--- config.mk ---
export PLATFORM = ihp-sg13g2
export DESIGN_NAME = counter_mc_flat
export DESIGN_NICKNAME = d
export VERILOG_FILES = /design/src/rtl/counter_mc_pkg.sv /design/src/rtl/counter_mc_if.sv /design/src/rtl/counter_mc_alu.sv /design/src/rtl/counter_mc.sv /design/src/flat_wrapper.sv
export SDC_FILE = /design/constraint.sdc
export NUM_CORES = 1
export LEC_CHECK = 0
export ABC_AREA = 1
export ABC_CLOCK_PERIOD_IN_PS = 2000
export BUFFER_PORTS_ARGS = -buffer_cell sg13g2_buf_2
export CORE_MARGIN = 25
export CORE_UTILIZATION = 38
export DETAILED_ROUTE_END_ITERATION = 8
export HOLD_SLACK_MARGIN = 0.08
export PLACE_DENSITY_LB_ADDON = 0.08
export SLEW_MARGIN = 40
export SYNTH_ARGS = -nofsm -noshare
export SYNTH_HDL_FRONTEND = slang
export SYNTH_SLANG_ARGS = --single-unit
--- constraint.sdc ---
create_clock -name clk -period 2 [get_ports clk]
set_clock_uncertainty 0.05 [all_clocks]
set_input_delay 0.4 -clock clk [delete_from_list [all_inputs] [get_ports clk]]
set_output_delay 0.4 -clock clk [all_outputs]
set_load 0.05 [all_outputs]
--- src/rtl/counter_mc_pkg.sv ---
// Shared types and default parameters for the multi-channel up/down counter.
//   op_e   : command opcode carried on the command bus
//   mode_e : overflow/underflow handling for one command
package counter_mc_pkg;

    typedef enum logic [1:0] {
        OP_NOP  = 2'b00,
        OP_INCR = 2'b01,
        OP_DECR = 2'b10,
        OP_ILL  = 2'b11
    } op_e;

    typedef enum logic {
        MODE_WRAP = 1'b0,
        MODE_SAT  = 1'b1
    } mode_e;

    localparam int unsigned DefWidth = 8;
    localparam int unsigned DefNumCh = 4;
    localparam int unsigned DefStepW = 4;

endpackage

--- src/rtl/counter_mc_if.sv ---
// Command / readback bus of counter_mc.
//   master : drives valid, ch_sel, op, step, mode, clr, rd_ch;
//            observes rd_count, incr_decr_error, err_sticky, ovf, unf
//   slave  : the counter itself (directions reversed)
interface counter_mc_if
    import counter_mc_pkg::*;
#(
    parameter int unsigned WIDTH  = DefWidth,
    parameter int unsigned NUM_CH = DefNumCh,
    parameter int unsigned STEP_W = DefStepW
);
    localparam int unsigned CH_W = (NUM_CH > 1) ? $clog2(NUM_CH) : 1;

    logic              valid;
    logic [CH_W-1:0]   ch_sel;
    op_e               op;
    logic [STEP_W-1:0] step;
    mode_e             mode;
    logic              clr;
    logic [CH_W-1:0]   rd_ch;
    logic [WIDTH-1:0]  rd_count;
    logic              incr_decr_error;
    logic [NUM_CH-1:0] err_sticky;
    logic              ovf;
    logic              unf;

    modport master (
        output valid, ch_sel, op, step, mode, clr, rd_ch,
        input  rd_count, incr_decr_error, err_sticky, ovf, unf
    );

    modport slave (
        input  valid, ch_sel, op, step, mode, clr, rd_ch,
        output rd_count, incr_decr_error, err_sticky, ovf, unf
    );

endinterface

--- src/rtl/counter_mc_alu.sv ---
// Combinational next-value logic for one channel count.
//   count      : current count
//   op, step   : command and its magnitude
//   mode       : wrap or saturate on over/underflow
//   next_count : updated count (unchanged for nop/illegal)
//   ovf / unf  : result left the 0 .. 2^WIDTH-1 range before wrap/saturate
module counter_mc_alu
    import counter_mc_pkg::*;
#(
    parameter int unsigned WIDTH  = DefWidth,
    parameter int unsigned STEP_W = DefStepW
) (
    input  logic [WIDTH-1:0]  count,
    input  op_e               op,
    input  logic [STEP_W-1:0] step,
    input  mode_e             mode,
    output logic [WIDTH-1:0]  next_count,
    output logic              ovf,
    output logic              unf
);

    // One extra bit: carry out of the add, borrow out of the subtract.
    logic [WIDTH:0] step_ext;
    logic [WIDTH:0] sum;
    logic [WIDTH:0] diff;

    assign step_ext = (WIDTH + 1)'(step);
    assign sum      = {1'b0, count} + step_ext;
    assign diff     = {1'b0, count} - step_ext;

    always_comb begin
        next_count = count;
        ovf        = 1'b0;
        unf        = 1'b0;
        unique case (op)
            OP_INCR: begin
                ovf        = sum[WIDTH];
                next_count = (sum[WIDTH] && mode == MODE_SAT) ? '1 : sum[WIDTH-1:0];
            end
            OP_DECR: begin
                unf        = diff[WIDTH];
                next_count = (diff[WIDTH] && mode == MODE_SAT) ? '0 : diff[WIDTH-1:0];
            end
            default: ;
        endcase
    end

endmodule

--- src/rtl/counter_mc.sv ---
// Multi-channel up/down event counter.
//   clk : rising-edge clock
//   rst : asynchronous active-low reset
//   bus : command bus (valid/ch_sel/op/step/mode/clr), readback select rd_ch,
//         registered outputs rd_count, incr_decr_error, err_sticky, ovf, unf
module counter_mc
    import counter_mc_pkg::*;
#(
    parameter int unsigned WIDTH  = DefWidth,
    parameter int unsigned NUM_CH = DefNumCh,
    parameter int unsigned STEP_W = DefStepW
) (
    input  logic         clk,
    input  logic         rst,
    counter_mc_if.slave  bus
);

    localparam int unsigned CH_W = (NUM_CH > 1) ? $clog2(NUM_CH) : 1;

    logic [WIDTH-1:0]  count_q [NUM_CH];
    logic [WIDTH-1:0]  count_d [NUM_CH];
    logic [NUM_CH-1:0] sticky_q, sticky_d;
    logic [WIDTH-1:0]  rd_q, rd_d;
    logic              ovf_q, ovf_d;
    logic              unf_q, unf_d;
    logic              err_q, err_d;

    logic [NUM_CH-1:0] sel_oh;
    logic              ch_ok;
    logic [WIDTH-1:0]  sel_count;
    logic [WIDTH-1:0]  alu_next;
    logic              alu_ovf;
    logic              alu_unf;

    // Channel decode; an out-of-range ch_sel/rd_ch matches nothing, so
    // sel_oh is all zero and rd_d stays 0.
    always_comb begin
        sel_oh    = '0;
        sel_count = '0;
        rd_d      = '0;
        for (int unsigned i = 0; i < NUM_CH; i++) begin
            if (bus.ch_sel == CH_W'(i)) begin
                sel_oh[i] = 1'b1;
                sel_count = count_q[i];
            end
            if (bus.rd_ch == CH_W'(i)) begin
                rd_d = count_q[i];
            end
        end
    end

    assign ch_ok = |sel_oh;

    counter_mc_alu #(
        .WIDTH  (WIDTH),
        .STEP_W (STEP_W)
    ) u_alu (
        .count      (sel_count),
        .op         (bus.op),
        .step       (bus.step),
        .mode       (bus.mode),
        .next_count (alu_next),
        .ovf        (alu_ovf),
        .unf        (alu_unf)
    );

    // clr wins over any same-cycle command; an out-of-range clr is ignored
    // and the command (if any) is then handled normally.
    always_comb begin
        count_d  = count_q;
        sticky_d = sticky_q;
        ovf_d    = 1'b0;
        unf_d    = 1'b0;
        err_d    = 1'b0;
        if (bus.clr && ch_ok) begin
            for (int unsigned i = 0; i < NUM_CH; i++) begin
                if (sel_oh[i]) count_d[i] = '0;
            end
            sticky_d = sticky_q & ~sel_oh;
        end else if (bus.valid) begin
            if (bus.op == OP_ILL || !ch_ok) begin
                err_d    = 1'b1;
                sticky_d = sticky_q | sel_oh;
            end else begin
                for (int unsigned i = 0; i < NUM_CH; i++) begin
                    if (sel_oh[i]) count_d[i] = alu_next;
                end
                ovf_d = alu_ovf;
                unf_d = alu_unf;
            end
        end
    end

    always_ff @(posedge clk or negedge rst) begin
        if (!rst) begin
            for (int unsigned i = 0; i < NUM_CH; i++) begin
                count_q[i] <= '0;
            end
            sticky_q <= '0;
            rd_q     <= '0;
            ovf_q    <= 1'b0;
            unf_q    <= 1'b0;
            err_q    <= 1'b0;
        end else begin
            count_q  <= count_d;
            sticky_q <= sticky_d;
            rd_q     <= rd_d;
            ovf_q    <= ovf_d;
            unf_q    <= unf_d;
            err_q    <= err_d;
        end
    end

    assign bus.rd_count        = rd_q;
    assign bus.err_sticky      = sticky_q;
    assign bus.ovf             = ovf_q;
    assign bus.unf             = unf_q;
    assign bus.incr_decr_error = err_q;

endmodule

--- src/flat_wrapper.sv ---
// flat-port wrapper written by rule: the top's interface ports become plain ports
module counter_mc_flat import counter_mc_pkg::*;
#(
    parameter int unsigned WIDTH  = DefWidth,
    parameter int unsigned NUM_CH = DefNumCh,
    parameter int unsigned STEP_W = DefStepW
)
  (clk, rst, bus_valid, bus_ch_sel, bus_op, bus_step, bus_mode, bus_clr, bus_rd_ch, bus_rd_count, bus_incr_decr_error, bus_err_sticky, bus_ovf, bus_unf);
  counter_mc_if #(.WIDTH(WIDTH), .NUM_CH(NUM_CH), .STEP_W(STEP_W)) bus_i ();
  input  logic clk;
  input  logic rst;
  input wire logic [$bits(bus_i.valid)-1:0] bus_valid;
  input wire logic [$bits(bus_i.ch_sel)-1:0] bus_ch_sel;
  input wire logic [$bits(bus_i.op)-1:0] bus_op;
  input wire logic [$bits(bus_i.step)-1:0] bus_step;
  input wire logic [$bits(bus_i.mode)-1:0] bus_mode;
  input wire logic [$bits(bus_i.clr)-1:0] bus_clr;
  input wire logic [$bits(bus_i.rd_ch)-1:0] bus_rd_ch;
  output wire logic [$bits(bus_i.rd_count)-1:0] bus_rd_count;
  output wire logic [$bits(bus_i.incr_decr_error)-1:0] bus_incr_decr_error;
  output wire logic [$bits(bus_i.err_sticky)-1:0] bus_err_sticky;
  output wire logic [$bits(bus_i.ovf)-1:0] bus_ovf;
  output wire logic [$bits(bus_i.unf)-1:0] bus_unf;
  assign bus_i.valid = bus_valid;
  assign bus_i.ch_sel = bus_ch_sel;
  assign bus_i.op = bus_op;
  assign bus_i.step = bus_step;
  assign bus_i.mode = bus_mode;
  assign bus_i.clr = bus_clr;
  assign bus_i.rd_ch = bus_rd_ch;
  assign bus_rd_count = bus_i.rd_count;
  assign bus_incr_decr_error = bus_i.incr_decr_error;
  assign bus_err_sticky = bus_i.err_sticky;
  assign bus_ovf = bus_i.ovf;
  assign bus_unf = bus_i.unf;
  counter_mc #(.WIDTH(WIDTH), .NUM_CH(NUM_CH), .STEP_W(STEP_W)) u_core (.clk(clk), .rst(rst), .bus(bus_i));
endmodule
==> results of run 1 <==
==> worst min-delay path, cell delays in order, from the launching register on <==
cell	delay, ns
sg13g2_dfrbpq_1	0.19
sg13g2_o21ai_1	0.04
sg13g2_nand2_1	0.04
==> power by group <==
group / switching [W] / internal [W] / total [W]
clock: 0.000203 / 0.000167 / 0.000370
sequential: 0.0000663 / 0.00147 / 0.00153
combinational: 0.000381 / 0.000260 / 0.000641
==> per-stage QoR <==
step | std cells | area [sq um] | hold WS (ns) | total power (W)
2_1_floorplan | 385 | 5210 | 0.230 | 0.00191
3_3_place_gp | 474 | 5920 | 0.239 | 0.00217
3_5_place_dp | 474 | 5920 | 0.243 | 0.00217
4_1_cts | 484 | 6050 | 0.246 | 0.00253
5_1_grt | 492 | 6180 | 0.239 | 0.00267
6_report | 492 | 6180 | 0.254 | 0.00254
==> sequential cells by signal (all words and copies together) (netlist names) <==
name                        count
u_core.bus.incr_decr_error      1
u_core.bus.rd_count             8
u_core.count_q                 32
u_core.bus.ovf                  1
u_core.bus.unf                  1
u_core.bus.err_sticky           4
==> final cells by class <==
class / count / share of cell area [%]
clock buffer: 9 / 2.12
clock inverter: 1 / 0.0881
inverter: 32 / 2.97
multi-input combinational: 298 / 42.6
sequential: 47 / 37.3
timing repair buffer: 105 / 15.0
==> cells by family after synthesis <==
kind of cell | count (synthesis)
and+or+nand+nor | 259
DFF | 47
xor gates and xnor gates | 8
AOI/OAI and AO/OA | 31
buffers and inverters | 40
==> layer usage <==
| layer | share of wire, % | track usage, % |
|---|---|---|
| Metal2 | 47 | 13.8 |
| Metal3 | 49 | 10.6 |
| Metal4 | 4.6 | 0 |
| Metal5 | 0.15 | 0 |
==> placed cells by master, fill, tap and decap left out, types with 2 or more instances in the layout <==
cell	Yosys	routed
sg13g2_nand3_1	59	59
sg13g2_nor3_2	2	3
sg13g2_buf_2	3	31
sg13g2_a21oi_1	4	4
sg13g2_xor2_1	3	3
sg13g2_buf_8	1	3
sg13g2_nor3_1	5	4
sg13g2_xnor2_1	5	5
sg13g2_nand2_1	132	129
sg13g2_nor2b_2	1	2
sg13g2_buf_1	2	63
sg13g2_nand2_2	18	21
sg13g2_a22oi_1	18	18
sg13g2_and3_1	6	6
sg13g2_inv_1	29	30
sg13g2_nor2_2	8	9
sg13g2_inv_2	2	2
sg13g2_nor2b_1	6	5
sg13g2_dfrbpq_1	47	47
sg13g2_buf_4	1	17
sg13g2_o21ai_1	9	9
sg13g2_nor2_1	18	17
==> path summary, 6_finish.rpt <==
check | from | to | slack (ns) | depth (start not counted)
max | bus_ch_sel[1] | u_core.count_q[10] | 0.11 | 19
min | u_core.bus.err_sticky[3] | u_core.bus.err_sticky[3] | 0.25 | 2
max reg2reg | u_core.count_q[0] | u_core.count_q[14] | 0.24 | 15
min reg2reg | u_core.bus.err_sticky[3] | u_core.bus.err_sticky[3] | 0.25 | 2
max in group asynchronous | rst | u_core.bus.err_sticky[1] | 1.00 | 3
min in group asynchronous | rst | u_core.count_q[24] | 0.36 | 1
==> what timing repair did <==
| action | CTS | global route |
|---|---|---|
| setup endpoints to repair | 0 | 32 |
| setup buffers | 0 | 8 |
| gates resized for setup | 0 | 11 |
==> results.txt, run 1 <==
----------------------------------------------------
[Critical path]
  Data arrival time at the worst-slack endpoint ... 1.95 ns
  Critical path fanouts, max ... 8
  Crit Path Category ... in2reg
  Family with the most delay on the worst path ... simple AND/OR/NAND/NOR gates
  Cell repeated most along the worst path ... sg13g2_buf_1
  Sequence of cells on the critical path ... buf_4 -> nor2_2 -> nand2_2 -> o21ai_1 -> nand2b_1 -> nand2_2 -> nand2_2 -> buf_1 -> buf_1 -> buf_1 -> buf_1 -> buf_1 -> buf_1 -> xor2_1 -> nand3_1 -> nand3_1 -> buf_4 -> nand3_1 -> nand2_1
  Worst endpoint required time ... 2.06 ns
  Slowest stage cell, crit path ... sg13g2_nor2_2
  Element type at the critical path start ... primary input
  Crit path buffers/inverters ... 8
  Delay of the slowest critical-path stage ... 0.15 ns
  Crit. End Element ... flip-flop

[Routing]
  Metal4 wire length ... 567 um
  Vias per std cell ... 5.79
  Per-cell routed wire length ... 25.1 um
  Detailed Route WL ... 12.4 mm
  Remaining antenna violation count after routing ... 0
  Number of DRC markers in iteration 0 ... 137
  Wl on Metal2 ... 5.76 mm
  Vias after detailed routing ... 2849
  Sum of Metal3 wire segment lengths after detailed routing ... 6.01 mm
  DRC Markers ... 0
  1st-pass router iterations ... 4

[CTS]
  Worst-case clock buffer depth ... 2
  CTS Buf Count ... 9
  Number of sinks on the clock net ... 47
  Maximum level of the CTS H-tree ... 3
  Clock Pin Slew Worst Setup and Hold Paths ... 0.05 ns
  Hold_buf cts ... 0
  CTS tree ... built
  Worst-skew pair later-pin latency ... 0.23 ns
  Buffer type at the clock tree root ... sg13g2_buf_4

[Hold path]
  Worst hold path type ... reg2reg

[Yosys]
  Dominant cell by count in the synthesized netlist ... sg13g2_nand2_1
  Sequential element share of the synthesized area ... 44.2%
  Most used DFF post-synth ... sg13g2_dfrbpq_1
  Syn Area/Cell ... 13.5 sq um
  Proportion of synthesized area in mux cells ... 0%
  Number of different library cells in the post-synthesis netlist ... 28
  Number of flip-flops and latches in the synthesized netlist ... 47
  Post-synthesis cell area ... 0.00521 sq mm
  Dominant combinational cell family by area after synthesis ... simple AND/OR/NAND/NOR gates
  Xor and xnor fraction of the mapped netlist area ... 2.23%
  Synth Net Count ... 400
  Most instantiated cells after synthesis ... 132 x sg13g2_nand2_1, 59 x sg13g2_nand3_1, 47 x sg13g2_dfrbpq_1
  Post-synth top area share ... 44.2%
  Cell accounting for the most synthesized area ... sg13g2_dfrbpq_1
  Cell types occupying the most area after synthesis ... sg13g2_dfrbpq_1 44%, sg13g2_nand2_1 18%, sg13g2_nand3_1 10%, sg13g2_nand2_2 3.8%, sg13g2_a22oi_1 3.7%
  Compound-gate portion of the synthesized area ... 6.01%
  Basic-gate share of the synthesized area counting and, or, nand and nor cells ... 41.7%
  Total of warnings raised by yosys ... 1
  Synthesized instance count ... 385

[Global route]
  Global-route wire length before repair ... 19.1 mm
  Largest net degree at the start of global routing ... 9
  Vias in the first global route ... 2899
  Number of antenna violations at the first check in global routing ... 0
  Tot GR Track Use ... 6.00%
  Overflow left after global routing ... 0

[Power]
  Total leakage power ... 459 nW
  Power density normalized to cell area ... 412 mW/mm^2
  Worst supply voltage drop on vdd ... 11.2 mV

[STA]
  Worst slew slack as a fraction of its limit ... 79.1%
  # setup viols final ... 0
  Actual transition at the worst max-transition pin ... 0.524 ns
  Final Max Slew Viols ... 0
  Final cycle utilization of the critical path ... 94.5%
  Accumulated negative setup slack ... 0 ns
  Max-fanout violation count ... 0
  Final number of hold-violating endpoints ... 0
  Final critical delay including setup and external delays ... 1.89 ns
  Max frequency ... 529 MHz
  Slack of the critical path ... 0.110 ns

[Cells and area]
  Combined area of the multi-input logic cells ... 0.00263 sq mm
  Share of layout cells above drive strength 1 ... 18.3%
  Layout filler cell count ... 848
  Total inserted antenna cells ... 0
  Register area ... 0.00230 sq mm
  Post-synthesis to final-layout area growth ... 18.4%
  Nets ... 508
  Fin util ... 46.7%

[Floorplanning]
  Die boundary width ... 167 um
  Core ar. ... 0.0132 sq mm
  Number of placement rows ... 30
  Starting Density ... 39.4%
  Chip height ... 167 um
  Number of well-tap cells placed ... 0
  Total die area ... 0.0279 sq mm
  Number of top-level pins ... 30

[Place]
  Last weighted congestion value of the routability-driven placer ... 0.500
  Detailed placement HPWL ... 9.39 mm
  Post-Place Setup Slack ... -0.180 ns
  Count of input and output buffers ... 29

[Status]
  Outcome ... finished, final reports clean

[Job]
  Max capacitance violation total ... 0

----------------------------------------------------
Note: power is estimated with default switching activity, not from simulation.
==> run 2, diff against run 1 <==
- CORE_MARGIN: 25 -> 20
- CTS_BUF_LIST: unset -> sg13g2_buf_16
==> run 2 against run 1 <==
  * Fmax barely moved
  * Cell count rose by 0.61%
  * Die area fell by 12%
  * Sequential share of layout area fell by 2.1 points
  * Sequential cell count did not move
  * Wire length fell by 0.56%
  * Non-clock buffer count rose by 3
  * Power rose by 23%
  * First-iteration DRC count rose by 3.6%
==> results.txt, run 2 (synthesized netlist as in run 1, its figures left out) <==
----------------------------------------------------
[Status]
  Outcome ... finished, final reports clean

[CTS]
  Number of sinks on the clock net ... 47
  Hold_buf cts ... 0
  CTS Buf Count ... 9
  Worst-skew pair later-pin latency ... 0.16 ns
  Maximum level of the CTS H-tree ... 3
  Worst-case clock buffer depth ... 2
  Buffer type at the clock tree root ... sg13g2_buf_16
  CTS tree ... built
  Clock Pin Slew Worst Setup and Hold Paths ... 0.02 ns

[Routing]
  Detailed Route WL ... 12.3 mm
  1st-pass router iterations ... 4
  Per-cell routed wire length ... 24.8 um
  Vias after detailed routing ... 2847
  Vias per std cell ... 5.75
  DRC Markers ... 0
  Remaining antenna violation count after routing ... 0
  Number of DRC markers in iteration 0 ... 142

[Floorplanning]
  Total die area ... 0.0247 sq mm
  Starting Density ... 39.4%
  Die boundary width ... 157 um
  Core ar. ... 0.0132 sq mm
  Number of well-tap cells placed ... 0
  Number of top-level pins ... 30
  Number of placement rows ... 30
  Chip height ... 157 um

[Cells and area]
  Total inserted antenna cells ... 0
  Final standard cell area without fillers ... 0.00655 sq mm
  Register with the highest flop count ... u_core.count_q
  Layout filler cell count ... 806
  Leading cell type in the layout, fill and taps excluded ... sg13g2_nand2_1
  Number of cells in the finished layout apart from fillers ... 495
  Share of layout cells above drive strength 1 ... 21.0%
  Nets ... 511
  Max reg flops ... 32
  Most frequent cells in the layout ... 125 x sg13g2_nand2_1, 62 x sg13g2_buf_1, 59 x sg13g2_nand3_1
  Post-synthesis to final-layout area growth ... 25.7%

[STA]
  Max frequency ... 529 MHz
  Post-Route Hold Slack ... 0.243 ns
  Final Max Slew Viols ... 0
  Final number of hold-violating endpoints ... 0
  Worst slew slack as a fraction of its limit ... 78.8%
  Actual transition at the worst max-transition pin ... 0.531 ns
  Max-fanout violation count ... 0
  Final critical delay including setup and external delays ... 1.89 ns
  Slack of the critical path ... 0.110 ns
  # setup viols final ... 0
  Final cycle utilization of the critical path ... 94.5%
  Unrepaired setup endpoints after global routing ... yes

[Hold path]
  Worst hold path type ... reg2reg
  Worst hold stages ... 2
  Startpoint of the worst hold path ... u_core.bus.err_sticky[0]
  Capture endpoint of the worst hold path ... u_core.bus.err_sticky[0]

[Critical path]
  Slowest stage cell, crit path ... sg13g2_xnor2_1
  Delay of the slowest critical-path stage ... 0.14 ns
  Crit. End Element ... flip-flop
  Setup slack of the worst register-to-register path ... 0.28 ns
  Critical R2R Capture ... u_core.count_q[22]
  Family with the most delay on the worst path ... simple AND/OR/NAND/NOR gates
  Critical path fanouts, max ... 8
  Sequence of cells on the critical path ... buf_16 -> inv_2 -> nand2_2 -> buf_2 -> o21ai_1 -> nor2_2 -> xnor2_1 -> buf_1 -> nand2_2 -> nand3_1 -> nor3_2 -> buf_2 -> nand2_2 -> nand2_2 -> nand3_1 -> nand3_1 -> buf_4 -> nand3_1 -> nand2_1
  Crit path buffers/inverters ... 6
  Worst endpoint required time ... 1.99 ns
  Critical R2R Launch ... u_core.count_q[25]
  Reg2reg path depth ... 21
  Element type at the critical path start ... primary input
  Crit Path Category ... in2reg
  Data arrival time at the worst-slack endpoint ... 1.88 ns

[Job]
  Max capacitance violation total ... 0

[Global route]
  Vias in the first global route ... 2954
  Overflow left after global routing ... 0
  Tot GR Track Use ... 6.98%
  Number of antenna violations at the first check in global routing ... 0
  Global-route wire length before repair ... 18.9 mm
  Largest net degree at the start of global routing ... 9

[Place]
  Post-Place Setup Slack ... -0.146 ns
  Instance count after placement with tap cells included ... 477
  Count of input and output buffers ... 29
  Total placed instance area ... 0.00593 sq mm
  Last weighted congestion value of the routability-driven placer ... 0.480
  Detailed placement HPWL ... 9.28 mm

[Power]
  Power density normalized to cell area ... 477 mW/mm^2
  Total leakage power ... 450 nW
  Worst supply voltage drop on vdd ... 9.86 mV
  Overall Power ... 0.00313 W

----------------------------------------------------
[run 2: cell count changes in the layout (fill, tap and decap cells not counted), moves of 3 or more]
cell	change
sg13g2_buf_16	+11
sg13g2_buf_2	+5
sg13g2_buf_4	-9
sg13g2_buf_8	-3
sg13g2_nand2_1	-4
sg13g2_nand2_2	+4
sg13g2_nor2_1	-3
sg13g2_nor2_2	+3
[run 2: tightest hold or removal path, stage by stage (launching register included)]
cell and delay (ns):
sg13g2_dfrbpq_1 0.17, sg13g2_o21ai_1 0.04, sg13g2_nand2_1 0.04
[run 2: routing by layer]
metal | track usage, % | share of wire [%] | routed length [um]
Metal2 | 16.3 | 50 | 6110
Metal5 | 0 | 0 | 0
Metal3 | 12.0 | 47 | 5820
Metal4 | 0.0564 | 3.0 | 369
[run 2: per-stage QoR]
| step | util (%) | setup TNS (ns) |
|---|---|---|
| 2_1_floorplan | - | 0 |
| 3_3_place_gp | 44.8 | -3.01 |
| 3_5_place_dp | 44.8 | -2.89 |
| 4_1_cts | 47.9 | 0 |
| 5_1_grt | 49.5 | -0.331 |
| 6_report | 49.5 | 0 |
[run 2: how the worst max path moves through the flow]
stage	from	endpoint	cells after the start
floorplan	bus_ch_sel[1]	u_core.count_q[13]	18
global placement	bus_ch_sel[1]	u_core.count_q[22]	16
detailed placement	bus_ch_sel[1]	u_core.count_q[22]	23
CTS	bus_ch_sel[1]	u_core.count_q[22]	23
global route	bus_ch_sel[1]	u_core.count_q[5]	19
finish	bus_ch_sel[0]	u_core.count_q[7]	19
[run 2: report_power, final]
group          internal, W  switching (W)  total [W]
Sequential         0.00147      0.0000655    0.00154
Clock             0.000654       0.000278   0.000932
Combinational     0.000271       0.000382   0.000654
[run 2: cell type report]
class                   count  area [sq um]  share of cell area, %
clock buffers               9           408                   6.23
inverters                  32           185                   2.82
repair buffers            108           983                   15.0
clock inverters             1          5.44                 0.0831
multi-input cells         298          2670                   40.7
flip-flops and latches     47          2300                   35.1
[run 2: what timing repair did]
action / in CTS / in global routing
setup endpoints to repair: 0 / 32
gates resized for setup: 0 / 27
hold endpoints to repair: 0 / 0
setup buffers: 0 / 11
